[src/rtl/rgb_pwm_if.sv]
// rtl/rgb_pwm_if.sv - signal bundle between the comparator-side driver and the RGB PWM stage
//
// Purpose: groups the control/flag inputs and LED/status outputs of
// rgb_pwm_driver so they travel as one port.
// Signals:
//   en        1 = drive LED, 0 = LED dark
//   r_in/g_in/b_in  comparator flags, asynchronous to clk
//   duty      brightness, LED on for duty of every 2**CNT_W cycles
//   led_r/g/b registered PWM outputs
//   pwm_wrap  last cycle of a PWM period while active
//   changed   1-cycle pulse after a new pattern is latched
// Modports: master drives the inputs, slave is the PWM driver.
interface rgb_pwm_if #(
  parameter int CNT_W = 8
);
  logic             en;
  logic             r_in;
  logic             g_in;
  logic             b_in;
  logic [CNT_W-1:0] duty;
  logic             led_r;
  logic             led_g;
  logic             led_b;
  logic             pwm_wrap;
  logic             changed;

  modport master (
    output en, r_in, g_in, b_in, duty,
    input  led_r, led_g, led_b, pwm_wrap, changed
  );

  modport slave (
    input  en, r_in, g_in, b_in, duty,
    output led_r, led_g, led_b, pwm_wrap, changed
  );
endinterface

[src/rtl/rgb_pwm_driver.sv]
// rtl/rgb_pwm_driver.sv - RGB LED PWM driver with period-aligned pattern update and change flash
//
// Purpose: synchronises the comparator R/G/B flags, latches a new colour
// only at PWM period boundaries and drives the LED with duty-controlled PWM.
// A colour change is shown at full brightness for FLASH_PERIODS periods.
// Ports:
//   clk  system clock, rising edge
//   rst  synchronous, active-high reset
//   bus  rgb_pwm_if.slave (en, flags, duty in; led_*, pwm_wrap, changed out)
module rgb_pwm_driver #(
  parameter int CNT_W         = 8,
  parameter int FLASH_PERIODS = 4
) (
  input logic      clk,
  input logic      rst,
  rgb_pwm_if.slave bus
);
  localparam logic [1:0] ST_IDLE  = 2'd0;
  localparam logic [1:0] ST_RUN   = 2'd1;
  localparam logic [1:0] ST_FLASH = 2'd2;

  localparam int FW = (FLASH_PERIODS > 0) ? $clog2(FLASH_PERIODS + 1) : 1;
  localparam logic [FW-1:0]    FLASH_LOAD = FW'(FLASH_PERIODS);
  localparam logic [CNT_W-1:0] CNT_MAX    = '1;

  logic [1:0]       state;
  logic [CNT_W-1:0] cnt;
  logic [CNT_W-1:0] duty_q;
  logic [2:0]       sync1;
  logic [2:0]       rgb_s;
  logic [2:0]       pat;
  logic [2:0]       led;
  logic [FW-1:0]    flash_cnt;
  logic             changed_q;
  logic             at_wrap;

  assign at_wrap = (state != ST_IDLE) && (cnt == CNT_MAX);

  assign bus.led_r    = led[2];
  assign bus.led_g    = led[1];
  assign bus.led_b    = led[0];
  assign bus.pwm_wrap = at_wrap;
  assign bus.changed  = changed_q;

  always_ff @(posedge clk) begin
    if (rst) begin
      state     <= ST_IDLE;
      cnt       <= '0;
      duty_q    <= '0;
      sync1     <= 3'b000;
      rgb_s     <= 3'b000;
      pat       <= 3'b000;
      led       <= 3'b000;
      flash_cnt <= '0;
      changed_q <= 1'b0;
    end else begin
      sync1     <= {bus.r_in, bus.g_in, bus.b_in};
      rgb_s     <= sync1;
      changed_q <= 1'b0;
      case (state)
        ST_RUN, ST_FLASH: begin
          if (!bus.en) begin
            // Disable wins over a coincident boundary: pattern is left alone.
            state     <= ST_IDLE;
            cnt       <= '0;
            led       <= 3'b000;
            flash_cnt <= '0;
          end else begin
            cnt <= cnt + CNT_W'(1);
            // LED follows cnt by one cycle.
            led <= (state == ST_FLASH) ? pat : (pat & {3{cnt < duty_q}});
            if (at_wrap) begin
              duty_q <= bus.duty;
              if (rgb_s != pat) begin
                pat       <= rgb_s;
                changed_q <= 1'b1;
                if (FLASH_PERIODS > 0) begin
                  state     <= ST_FLASH;
                  flash_cnt <= FLASH_LOAD;
                end
              end else if (state == ST_FLASH) begin
                flash_cnt <= flash_cnt - FW'(1);
                if (flash_cnt == FW'(1)) begin
                  state <= ST_RUN;
                end
              end
            end
          end
        end
        default: begin
          // IDLE (and any illegal encoding): counter parked, LED dark.
          cnt <= '0;
          led <= 3'b000;
          if (bus.en) begin
            state  <= ST_RUN;
            pat    <= rgb_s;
            duty_q <= bus.duty;
          end else begin
            state <= ST_IDLE;
          end
        end
      endcase
    end
  end
endmodule

[src/flat_wrapper.sv]
// flat-port wrapper written by rule: the top's interface ports become plain ports
module rgb_pwm_driver_flat 
#(
  parameter int CNT_W         = 8,
  parameter int FLASH_PERIODS = 4
)
  (clk, rst, bus_en, bus_r_in, bus_g_in, bus_b_in, bus_duty, bus_led_r, bus_led_g, bus_led_b, bus_pwm_wrap, bus_changed);
  rgb_pwm_if #(.CNT_W(CNT_W)) bus_i ();
  input logic clk;
  input logic rst;
  input wire logic [$bits(bus_i.en)-1:0] bus_en;
  input wire logic [$bits(bus_i.r_in)-1:0] bus_r_in;
  input wire logic [$bits(bus_i.g_in)-1:0] bus_g_in;
  input wire logic [$bits(bus_i.b_in)-1:0] bus_b_in;
  input wire logic [$bits(bus_i.duty)-1:0] bus_duty;
  output wire logic [$bits(bus_i.led_r)-1:0] bus_led_r;
  output wire logic [$bits(bus_i.led_g)-1:0] bus_led_g;
  output wire logic [$bits(bus_i.led_b)-1:0] bus_led_b;
  output wire logic [$bits(bus_i.pwm_wrap)-1:0] bus_pwm_wrap;
  output wire logic [$bits(bus_i.changed)-1:0] bus_changed;
  assign bus_i.en = bus_en;
  assign bus_i.r_in = bus_r_in;
  assign bus_i.g_in = bus_g_in;
  assign bus_i.b_in = bus_b_in;
  assign bus_i.duty = bus_duty;
  assign bus_led_r = bus_i.led_r;
  assign bus_led_g = bus_i.led_g;
  assign bus_led_b = bus_i.led_b;
  assign bus_pwm_wrap = bus_i.pwm_wrap;
  assign bus_changed = bus_i.changed;
  rgb_pwm_driver #(.CNT_W(CNT_W), .FLASH_PERIODS(FLASH_PERIODS)) u_core (.clk(clk), .rst(rst), .bus(bus_i));
endmodule
[config.mk]
export PLATFORM = asap7
export DESIGN_NAME = rgb_pwm_driver_flat
export DESIGN_NICKNAME = d
export VERILOG_FILES = /design/src/rtl/rgb_pwm_if.sv /design/src/rtl/rgb_pwm_driver.sv /design/src/flat_wrapper.sv
export SDC_FILE = /design/constraint.sdc
export NUM_CORES = 1
export LEC_CHECK = 0
export BUFFER_PORTS_ARGS = -buffer_cell BUFx2_ASAP7_75t_R
export CAP_MARGIN = 30
export CORE_MARGIN = 1
export CORE_UTILIZATION = 45
export CORNER = TC
export CTS_CLUSTER_DIAMETER = 5
export DETAILED_ROUTE_END_ITERATION = 10
export PLACE_DENSITY = 0.63
export SYNTH_ARGS = -nofsm -noshare
export SYNTH_HDL_FRONTEND = slang
export SYNTH_SLANG_ARGS = --single-unit
[constraint.sdc]
# times in ps, capacitances in fF
create_clock -name clk -period 580 [get_ports clk]
set_input_delay 87 -clock clk [delete_from_list [all_inputs] [get_ports clk]]
set_output_delay 87 -clock clk [all_outputs]
set_load 5 [all_outputs]
# Word level (Yosys, flattened, before mapping)
# Cells that the tools add are included.
# classes
n_addsub,2
n_lt_le_gt_ge,1
n_eq_ne,12
mux,22
n_bitwise,4
reduce_logical,9
# ops
cell,n
two-way mux 8 bit,4
two-way mux 3 bit,10
two-way mux 2 bit,6
AND reduction 3 bit,3
adder 8 x 1 -> 8 bit (second input constant),1
== test 8 bit (second input constant),1
< comparator 8 bit,1
!= test 4 x 2 -> 1 bit (second input constant),2
!= test 2 x 1 -> 1 bit (second input constant),2
OR reduction 4 bit,1
AND 3 bit,1
== test 3 x 1 -> 1 bit (second input constant),1
!= test 3 x 1 -> 1 bit (second input constant),1
!= test 3 bit,1
!= test 3 bit (second input constant),1
inverter 1 bit,3
OR reduction 3 bit,1
subtractor 3 x 1 -> 3 bit (second input constant),1
== test 2 x 1 -> 1 bit (second input constant),1
== test 2 bit (second input constant),1
two-way mux 1 bit,2
!= test 2 bit (second input constant),1
AND reduction 2 bit,1
nonzero test 2 bit,1
2 further kinds,2
# word_totals
register_bits,34
input_bits,14
output_inout_bits,5
elab_cells,59

# Longest topological paths before layout
# Gate-level depths: netlist (run 1).
# depth
ltp_word,7
depth_mapped,8
mapped_depth_nobuf,5

# Worst setup path before layout (run 1)
# OpenSTA, ideal clock, no wires.
# synth_timing
path_kind,register to register
startpoint,reg u_core.cnt[2]
endpoint,reg u_core.duty_q[3]
setup_time_ps,20.1
arrival_ps,305.4
required_ps,559.9
path_slack_ps,254.5
stages_incl_launch_ff,9
period_less_slack_ps,325.5
cell_sequence,DFFHQNx1 -> OR5x1 -> BUFx3 -> OR4x2 -> AO21x1 -> BUFx6f -> BUFx6f -> NAND2x1 -> OA211x2
# synth_via
elab_chain_cells,4
# synth_rtl
element,line,rtl
from (decl),rgb_pwm_driver.sv:27,logic [CNT_W-1:0] cnt;
from (signal assigned),rgb_pwm_driver.sv:69,cnt <= cnt + CNT_W'(1);
== test 8 bit,rgb_pwm_driver.sv:37,assign at_wrap = (state != ST_IDLE) && (cnt == CNT_MAX);
logical AND 1 bit,rgb_pwm_driver.sv:37,
!= test 2 bit (no source line),n/a,
AND reduction 2 bit (no source line),n/a,
to (signal assigned),rgb_pwm_driver.sv:73,duty_q <= bus.duty;
to (signal assigned),rgb_pwm_driver.sv:97,duty_q <= bus.duty;
to (decl),rgb_pwm_driver.sv:28,logic [CNT_W-1:0] duty_q;
# No other way between the ends.
# A chain may end at the register's enable or synchronous reset.

# Worst setup path in the final report (run 1)
# layout_timing
startpoint,reg u_core.cnt[2]
endpoint,out bus_pwm_wrap
# layout_via
elab_chain_cells,2
# layout_rtl
element,line,rtl
== test 8 bit,rgb_pwm_driver.sv:37,
logical AND 1 bit,rgb_pwm_driver.sv:37,
to (decl),flat_wrapper.sv:19,output wire logic [$bits(bus_i.pwm_wrap)-1:0] bus_pwm_wrap;
# No other way between the ends.

==> results of run 1 <==
## final timing paths
| path | depth (start not counted) | slack (ps) | end |
|---|---|---|---|
| max | 4 | 166 | bus_pwm_wrap |
| min | 2 | 46 | u_core.sync1[2] |
| max reg2reg | 5 | 220 | u_core.duty_q[1] |
| min reg2reg | 1 | 49 | u_core.rgb_s[2] |
## Yosys cell counts (2+ instances only)
| master | instances | area (um2) |
|---|---|---|
| OA211x2 | 9 | 1.05 |
| AND3x1 | 10 | 0.875 |
| NOR3x1 | 2 | 0.321 |
| INVx1 | 24 | 1.05 |
| AND2x2 | 10 | 0.875 |
| OR5x1 | 2 | 0.233 |
| AO221x1 | 2 | 0.292 |
| XOR2x2 | 3 | 0.481 |
| AO21x1 | 10 | 0.875 |
| BUFx6f | 2 | 0.292 |
| OA21x2 | 3 | 0.306 |
| XNOR2x2 | 8 | 1.28 |
| NOR2x1 | 4 | 0.350 |
| NAND2x1 | 13 | 1.14 |
| OA22x2 | 2 | 0.292 |
| OAI21x1 | 4 | 0.467 |
| AND4x1 | 2 | 0.204 |
| OR3x1 | 4 | 0.350 |
| BUFx2 | 7 | 0.510 |
| AOI21x1 | 4 | 0.467 |
| DFFHQNx1 | 34 | 9.91 |
## critical path, delay by kind of cell, from the launching register on
kind | cells | cell delay (ps)
buf+inv | 2 | 54
flops | 1 | 77
simple gates | 2 | 142
## registers in the layout, summed over array words and instances, names as in the netlist
signal,cells
u_core.cnt,8
u_core.duty_q,8
u_core.flash_cnt,3
u_core.led,3
u_core.pat,3
u_core.rgb_s,3
u_core.sync1,3
u_core.state,2
u_core.bus.changed,1
## per-layer routing
metal	part of all wire, %	vias up	GRT usage [%]
M1	-	616	-
M2	42	780	11.6
M3	49	46	11.5
M4	6.6	7	2.83
M5	1.9	0	1.73
M6	0	0	0
M7	0	-	0
## per-stage QoR
| step | hold WS [ps] | instance area, um2 | std cells |
|---|---|---|---|
| 2_1_floorplan | 48.9 | 23.7 | 172 |
| 3_3_place_gp | 49.3 | 25.6 | 232 |
| 3_5_place_dp | 49.5 | 25.6 | 232 |
| 4_1_cts | 44.6 | 27.0 | 240 |
| 5_1_grt | 41.0 | 27.0 | 240 |
| 6_report | 45.8 | 27.0 | 240 |
## report_power, final
group	total, uW	leakage [uW]	switching [uW]	internal [uW]
sequential	74.0	0.00757	2.56	71.5
combinational	16.5	0.0131	7.72	8.80
clock	69.4	0.00185	25.8	43.6
## cell type report
class | count | area, um2
Clock buffer | 7 | 1.24
Clock inverter | 1 | 0.0729
Fill cell | 269 | 23.5
Inverter | 24 | 1.05
Multi-Input combinational cell | 104 | 11.9
Sequential cell | 34 | 9.91
Tap cell | 52 | 1.52
Timing Repair Buffer | 18 | 1.31
## cell families (layout without fill, tap and decap cells)
kind of cell / count (synthesis) / in the layout / share of synthesized area [%]
compound gates: 43 / 43 / 22.9
xor+xnor: 11 / 11 / 7.44
buf+inv: 34 / 50 / 8.18
flops: 34 / 34 / 41.8
simple gates: 50 / 50 / 19.7
==> results by group, run 1 <==
Outcome
  • Outcome: complete, no violations

Power and ir drop
  • Leakage: between 0.02 and 0.025 uW
  • Pwr Total: between 150 and 200 uW
  • Pwr Density: roughly 6000 mW/mm2
  • Maximum vdd drop: 1.36 mV

Setup path
  • Crit-path cells: OR5x1 -> OR4x2 -> INVx1 -> BUFx2
  • Critical Path Fanout Max: 7
  • Slowest cell on crit path: DFFHQNx1
  • CP Launch Point: u_core.cnt[2]
  • Worst EP arrival: ~330 ps
  • Worst stage delay on the critical path: 77 ps
  • Worst EP required: between 400 and 500 ps
  • Critical Path Start Type: register
  • RR Startpoint: u_core.cnt[2]
  • Worst setup path class: reg2out
  • Critical Path Sink Type: output port

Clock tree
  • Clk Latency, worst-skew pair: around 53 ps
  • CTS buffer count: 5
  • Post-CTS setup buffer count: 0
  • Root buf cell: BUFx2
  • CTS tree: built
  • CTS max path bufs: 2
  • Hold buffers post-CTS: 0
  • CTS sink cnt: 34
  • H-tree Lvls: 2
  • Post-cts resize count: 0
  • Register clock-pin slew on the reported worst setup and hold paths: around 36 ps

Routing
  • M3 WL: between 150 and 200 um
  • Via count: about 1400
  • Final WL: 364 um
  • DRC Markers: 0
  • Routed Antenna Nets: 0
  • Router iterations before antenna repair: 2
  • Drt first-iter violations: 18
  • Routed len/inst: 1.52 um
  • M2 wire length: 152 um
  • Via density: 6.04
  • M4 WL: between 20 and 25 um

Flow run
  • Max cap viols: 0

STA
  • Fin crit period: just over 400 ps
  • Final setup margin: around 170 ps
  • Final setup violation count: 0
  • Rel. slew slack: 59.5%
  • RSZ-0062 raised after global routing: no
  • Period utilisation layout: about 70%
  • Final Skew: about 5.3 ps
  • Count of final max-slew check failures: 0
  • Total negative slack: 0 ps
  • Max Clk Rate: around 2400 MHz
  • Worst-Margin Slew: approximately 130 ps
  • Final hold violations: 0

GRT
  • First-pass GRT wire length: roughly 630 um
  • Largest net degree at the start of global routing: 17
  • GRT overflow: 0
  • Vias in the first global route: 1447
  • Gr usage total: between 5 and 6%

Place
  • Setup WS pre-CTS: approximately 220 ps
  • HPWL after DPL: around 280 um
  • Global placer's final weighted congestion: ~0.52
  • Port Buffer Count: 18

Final layout
  • Commonest cells after routing, fill and taps aside: 34 x DFFHQNx1, 24 x INVx1, 23 x BUFx2
  • Final Util: 53.5%
  • Commonest non-fill, non-tap cell in the layout: DFFHQNx1
  • Nets: about 200
  • Share of layout cells above drive strength 1: between 30% and 40%
  • Ant. Diodes: 0
  • Layout area overhead: 13.7%

Floorplan
  • Starting Density: a little under half
  • IO Pins: 19
  • Core Area: just over 50 um2
  • Die area: around 86 um2
  • Die Height: 9.26 um
  • Chip Width: approximately 9.3 um
  • Row count: 26

Logic synthesis
  • Gate Count Post-Synth: around 170
  • Primary FF master, synth: DFFHQNx1
  • Syn Area/Cell: between 0.1 and 0.15 um2
  • Sequential area share after synthesis: approximately two fifths
  • Ys async rst share: 0%
  • Total of warnings raised by yosys: 1
  • Post-synthesis register bit count: 34
  • Cell variety after synth: 34
  • Syn Std Cell Area: approximately 24 um2
  • Net Count, Synth: 186

Min path
  • Min-delay src: bus_r_in
  • Hold WC Path Type: in2reg
Note: power is estimated with default switching activity, not from simulation.
==> run 2, diff against run 1 <==
--- a/config.mk
+++ b/config.mk
@@ -12,7 +12,7 @@
 export CORNER = TC
 export CTS_CLUSTER_DIAMETER = 5
 export DETAILED_ROUTE_END_ITERATION = 10
-export PLACE_DENSITY = 0.63
+export PLACE_DENSITY = 0.66
 export SYNTH_ARGS = -nofsm -noshare
 export SYNTH_HDL_FRONTEND = slang
 export SYNTH_SLANG_ARGS = --single-unit
==> constraint.sdc (replaced) <==
# times in ps, capacitances in fF
create_clock -name clk -period 365 [get_ports clk]
set_input_delay 54.75 -clock clk [delete_from_list [all_inputs] [get_ports clk]]
set_output_delay 54.75 -clock clk [all_outputs]
set_load 5 [all_outputs]
==> results by group, run 2 (synthesized netlist as in run 1, its figures left out) <==
Routing
  • Final WL: 347 um (was 364 um)
  • Via count: 1494 (was 1449)
  • DRC Markers: 0 (unchanged)
  • Routed Antenna Nets: 0 (unchanged)
  • Drt first-iter violations: 23 (was 18)
  • Router iterations before antenna repair: 2 (unchanged)
  • Routed len/inst: 1.41 um (was 1.52 um)
  • Via density: 6.07 (was 6.04)

Final layout
  • Share of layout cells above drive strength 1: 38.7% (was 36.7%)
  • Nets: 207 (was 201)
  • Layout area overhead: 15.9% (was 13.7%)
  • Ant. Diodes: 0 (unchanged)
  • Commonest non-fill, non-tap cell in the layout: DFFHQNx1 (unchanged)
  • Commonest cells after routing, fill and taps aside: 34 x DFFHQNx1, 24 x INVx1, 23 x BUFx2 (unchanged)
  • Non-filler instance count after layout: 246 (was 240)
  • Largest regs: u_core.cnt x8, u_core.duty_q x8 (unchanged)
  • Post-layout instance area: 27.5 um2 (was 27.0 um2)
  • Fillers: 256 (was 269)

Power and ir drop
  • Leakage: 0.0236 uW (was 0.0226 uW)
  • Maximum vdd drop: 2.00 mV (was 1.36 mV)
  • Pwr Total: 254 uW (was 160 uW)
  • Pwr Density: 9230 mW/mm2 (was 5930 mW/mm2)

Clock tree
  • CTS max path bufs: 2 (unchanged)
  • Root buf cell: BUFx2 (unchanged)
  • Post-cts resize count: 0 (unchanged)
  • CTS tree: built (unchanged)
  • Register clock-pin slew on the reported worst setup and hold paths: 35 ps (was 36 ps)
  • Hold buffers post-CTS: 0 (unchanged)
  • CTS buffer count: 5 (unchanged)
  • CTS sink cnt: 34 (unchanged)
  • H-tree Lvls: 2 (unchanged)
  • Clk Latency, worst-skew pair: 52 ps (was 53 ps)

Setup path
  • Worst EP arrival: 296 ps (was 327 ps)
  • Critical Path Fanout Max: 7 (unchanged)
  • CP bufs+invs: 2 (unchanged)
  • Slowest cell on crit path: DFFHQNx1 (unchanged)
  • Crit-path cells: OR5x1 -> OR4x2 -> INVx1 -> BUFx2 (unchanged)
  • Worst stage delay on the critical path: 76 ps (was 77 ps)
  • Critical Path Sink Type: output port (unchanged)
  • Critical Path Start Type: register (unchanged)
  • Worst EP required: 310 ps (was 493 ps)
  • R2r setup slk: 33 ps (was 220 ps)
  • Worst setup path class: reg2out (unchanged)
  • Top delay family on crit path: simple AND/OR/NAND/NOR gates (unchanged)

GRT
  • Vias in the first global route: 1402 (was 1447)
  • Largest net degree at the start of global routing: 17 (unchanged)
  • First-pass GRT wire length: 592 um (was 627 um)
  • Gr usage total: 5.34% (was 5.68%)
  • GRT overflow: 0 (unchanged)

Place
  • HPWL after DPL: 277 um (was 283 um)
  • Global placer's final weighted congestion: 0.526 (was 0.519)
  • Area after DPL: 25.9 um2 (was 25.6 um2)
  • Placed Instances: 235 (was 232)
  • Port Buffer Count: 18 (unchanged)

STA
  • Hold WS: 14.4 ps (was 45.8 ps)
  • RSZ-0062 raised after global routing: no (unchanged)
  • Total negative slack: 0 ps (unchanged)
  • Final Skew: 5.11 ps (was 5.26 ps)
  • Max Clk Rate: roughly 2900 MHz
  • Final hold violations: 0 (unchanged)
  • Rel. slew slack: 58.6% (was 59.5%)
  • Count of final max-slew check failures: 0 (unchanged)
  • Period utilisation layout: a little over nine tenths
  • Worst-Margin Slew: 133 ps (was 130 ps)
  • Final setup violation count: 0 (unchanged)
  • Fin crit period: roughly 350 ps

Outcome
  • Outcome: complete, no violations (unchanged)

Flow run
  • Max cap viols: 0 (unchanged)

Floorplan
  • Core Area: 50.4 um2 (unchanged)
  • IO Pins: 19 (unchanged)
  • Chip Width: 9.26 um (unchanged)
  • Die Height: 9.26 um (unchanged)
  • Row count: 26 (unchanged)
  • Starting Density: 47.0% (unchanged)
  • Die area: 85.7 um2 (unchanged)

Min path
  • Hold WC Path Type: in2reg (unchanged)
[run 2: cell types whose count changed in the layout (fill, tap and decap cells not counted)]
cell	previous run	this run
BUFx3	0	6
[run 2: metrics by stage]
step / utilization (%) / setup WS [ps]
2_1_floorplan: - / 39.5
3_3_place_gp: 51.4 / 39.9
3_5_place_dp: 51.4 / 31.9
4_1_cts: 54.0 / 7.68
5_1_grt: 54.5 / 0.641
6_report: 54.5 / 14.3
[run 2: metal layers]
metal | wire (um) | global-route usage, % | up-vias
M2 | 135 | 10.5 | 787
M3 | 169 | 11.0 | 73
M5 | 6 | 1.78 | 0
M4 | 35 | 2.74 | 6
M6 | 0 | 0 | 0
M1 | - | - | 628
M7 | 0 | 0 | -
[run 2: what timing repair did]
item / CTS / global route
endpoints found under the hold margin: 0 / 0
setup buffers: 0 / 3
setup endpoints to repair: 0 / 1
[run 2: area by class of cell]
cell class,instances,area (um2),area share [%]
clock inverter,1,0.0729,0.265
clock buffer,7,1.24,4.51
sequential,34,9.91,36.1
tap,52,1.52,5.52
multi-input combinational,104,11.9,43.1
timing repair buffer,24,1.84,6.68
inverter,24,1.05,3.82
[run 2: worst paths after layout]
path,depth (start not counted),start,end
setup reg to reg,5,u_core.cnt[0],u_core.duty_q[4]
setup / recovery,4,u_core.cnt[0],bus_pwm_wrap
hold / removal,2,bus_g_in,u_core.sync1[1]
hold reg to reg,1,u_core.sync1[1],u_core.rgb_s[1]
[run 2: power breakdown]
group	switching, uW	internal [uW]
registers	3.74	114
logic	12.8	14.4
clock network	39.8	69.3
==> run 3, diff against run 2 <==
--- a/config.mk
+++ b/config.mk
@@ -5,6 +5,7 @@
 export SDC_FILE = /design/constraint.sdc
 export NUM_CORES = 1
 export LEC_CHECK = 0
+export ABC_AREA = 1
 export BUFFER_PORTS_ARGS = -buffer_cell BUFx2_ASAP7_75t_R
 export CAP_MARGIN = 30
 export CORE_MARGIN = 1
@@ -12,7 +13,7 @@
 export CORNER = TC
 export CTS_CLUSTER_DIAMETER = 5
 export DETAILED_ROUTE_END_ITERATION = 10
-export PLACE_DENSITY = 0.66
+export PLACE_DENSITY = 0.65
 export SYNTH_ARGS = -nofsm -noshare
 export SYNTH_HDL_FRONTEND = slang
 export SYNTH_SLANG_ARGS = --single-unit
==> results by group, run 3 <==
STA
  • Final hold violations: 0 (unchanged)
  • Rel. slew slack: 75.7% (was 58.6%)
  • Total negative slack: 0 ps (unchanged)
  • Period utilisation layout: 84.8% (was 96.1%)
  • Fin crit period: 310 ps (was 351 ps)
  • Final setup violation count: 0 (unchanged)
  • Max Clk Rate: 3230 MHz (was 2850 MHz)
  • Final Skew: 4.85 ps (was 5.11 ps)
  • Count of final max-slew check failures: 0 (unchanged)
  • Worst-Margin Slew: 77.8 ps (was 133 ps)
  • RSZ-0062 raised after global routing: no (unchanged)

Final layout
  • Final Util: 53.1% (was 54.5%)
  • Sequential cell area: 9.91 um2 (unchanged)
  • Ant. Diodes: 0 (unchanged)
  • Fillers: 317 (was 256)
  • Share of layout cells above drive strength 1: 27.8% (was 38.7%)
  • Layout area overhead: 13.5% (was 15.9%)
  • Commonest cells after routing, fill and taps aside: 34 x DFFHQNx1, 32 x INVx1, 23 x BUFx2 (was 34 x DFFHQNx1, 24 x INVx1, 23 x BUFx2)
  • Nets: 236 (was 207)
  • Post-layout instance area: 31.0 um2 (was 27.5 um2)
  • Commonest non-fill, non-tap cell in the layout: DFFHQNx1 (unchanged)
  • Non-filler instance count after layout: 279 (was 246)
  • Largest regs: u_core.cnt x8, u_core.duty_q x8 (unchanged)
  • Area of the multi-input gates: 15.1 um2 (was 11.9 um2)

Logic synthesis
  • Dominant cell type by area after synthesis: DFFHQNx1 (unchanged)
  • Total of warnings raised by yosys: 1 (unchanged)
  • Most frequent cell after synthesis: DFFHQNx1 (unchanged)
  • Sequential area share after synthesis: 36.3% (was 41.8%)
  • Cell variety after synth: 27 (was 34)
  • Primary FF master, synth: DFFHQNx1 (unchanged)
  • Post-synthesis register bit count: 34 (unchanged)
  • Net Count, Synth: 213 (was 186)
  • Gate Count Post-Synth: 199 (was 172)
  • Syn Std Cell Area: 27.3 um2 (was 23.7 um2)
  • Synth top area share: 36.3% (was 41.8%)
  • Syn Area/Cell: 0.137 um2 (was 0.138 um2)
  • Ys async rst share: 0% (unchanged)
  • Synth top cells by count: 34 x DFFHQNx1, 32 x INVx1, 20 x NOR2x1 (was 34 x DFFHQNx1, 24 x INVx1, 13 x NAND2x1)
  • Dominant cells by area after synthesis: DFFHQNx1 36%, AOI21x1 7.7%, NAND3x1 6.5% (was DFFHQNx1 42%, XNOR2x2 5.4%, NAND2x1 4.8%)

Power and ir drop
  • Pwr Total: 244 uW (was 254 uW)
  • Pwr Density: 7870 mW/mm2 (was 9230 mW/mm2)
  • Maximum vdd drop: 2.44 mV (was 2.00 mV)
  • Leakage: 0.0247 uW (was 0.0236 uW)

Clock tree
  • H-tree Lvls: 2 (unchanged)
  • CTS buffer count: 5 (unchanged)
  • Root buf cell: BUFx2 (unchanged)
  • Register clock-pin slew on the reported worst setup and hold paths: 33 ps (was 35 ps)
  • Post-CTS setup buffer count: 0 (unchanged)
  • Post-cts resize count: 0 (unchanged)
  • CTS tree: built (unchanged)
  • CTS max path bufs: 2 (unchanged)
  • Clk Latency, worst-skew pair: 52 ps (about the same)
  • Hold buffers post-CTS: 0 (unchanged)
  • CTS sink cnt: 34 (unchanged)

Routing
  • Via count: 1602 (was 1494)
  • Router iterations before antenna repair: 3 (was 2)
  • Drt first-iter violations: 12 (was 23)
  • Via density: 5.74 (was 6.07)
  • Routed Antenna Nets: 0 (unchanged)
  • DRC Markers: 0 (unchanged)
  • M2 wire length: 170 um (was 135 um)
  • Routed len/inst: 1.37 um (was 1.41 um)
  • M4 WL: 21 um (was 35 um)
  • Final WL: 382 um (was 347 um)
  • M3 WL: 174 um (was 169 um)

Floorplan
  • Die Height: 9.79 um (was 9.26 um)
  • Die area: 95.8 um2 (was 85.7 um2)
  • IO Pins: 19 (unchanged)
  • Chip Width: 9.79 um (was 9.26 um)
  • Starting Density: 46.8% (was 47.0%)
  • Row count: 28 (was 26)
  • Core Area: 58.4 um2 (was 50.4 um2)

Setup path
  • Worst EP required: 310 ps (about the same)
  • R2r setup slk: 81 ps (was 33 ps)
  • Worst setup path class: reg2out (unchanged)
  • RR Startpoint: u_core.cnt[0] (unchanged)
  • Critical Path Fanout Max: 6 (was 7)
  • Worst EP arrival: 255 ps (was 296 ps)
  • Critical Path Sink Type: output port (unchanged)
  • CP Launch Point: u_core.cnt[0] (unchanged)
  • Critical Path Start Type: register (unchanged)

Place
  • Global placer's final weighted congestion: 0.536 (was 0.526)
  • Area after DPL: 29.9 um2 (was 25.9 um2)
  • Port Buffer Count: 18 (unchanged)
  • HPWL after DPL: 313 um (was 277 um)
  • Placed Instances: 271 (was 235)

GRT
  • Gr usage total: 5.41% (was 5.34%)
  • Vias in the first global route: 1573 (was 1402)
  • Largest net degree at the start of global routing: 20 (was 17)
  • First-pass GRT wire length: 677 um (was 592 um)
  • GRT overflow: 0 (unchanged)

Outcome
  • Outcome: complete, no violations (unchanged)

Min path
  • Hold WC Path Type: in2reg (unchanged)
  • Min-delay src: bus_r_in (was bus_g_in)

Flow run
  • Max cap viols: 0 (unchanged)
run 3: layout make-up:
type	count	area share, %
multi-input combinational	126	48.8
timing repair buffer	20	4.80
tap	56	5.27
sequential	34	32.0
clock buffer	8	3.62
inverter	35	5.51
run 3: cells by family (layout without fill, tap and decap cells):
family          count (synthesis)  after routing  synth area share, %
simple gates                   70             70                 28.8
compound gates                 48             48                 21.8
buf+inv                        39             63                 8.28
flops                          34             34                 36.3
xor+xnor                        8              8                 4.70
run 3: final timing paths:
path,end,cells past startpoint
worst max-delay path,bus_pwm_wrap,4
worst min-delay path,u_core.sync1[2],2
worst max register to register,u_core.duty_q[5],7
worst min register to register,u_core.rgb_s[1],1
run 3: stage by stage:
stage	setup slack [ps]	hold slack, ps
after floorplan	94.1	48.9
after detailed placement	87.7	49.1
after CTS	52.4	15.0
final	55.4	16.9
after global routing	40.4	11.8
after global placement	93.7	49.3
run 3: report_power, final:
| group | switching [uW] | internal [uW] |
|---|---|---|
| combinational | 18.7 | 12.4 |
| clock | 37.7 | 57.4 |
| sequential | 3.91 | 113 |
| total | 60.4 | 183 |
run 3: worst max-delay path, stage by stage (launching register included):
cell	delay [ps]
DFFHQNx1	82
NOR3x2	27
NAND3x2	27
NOR3x2	27
BUFx2	37
run 3: layer usage:
layer  vias up  part of all wire (%)  GRT usage (%)
M5           0                   4.2           2.01
M7           -                     0              0
M2         850                    45           12.7
M1         686                     -              -
M6           0                     0              0
M4          16                   5.5           2.35
M3          50                    46           9.53
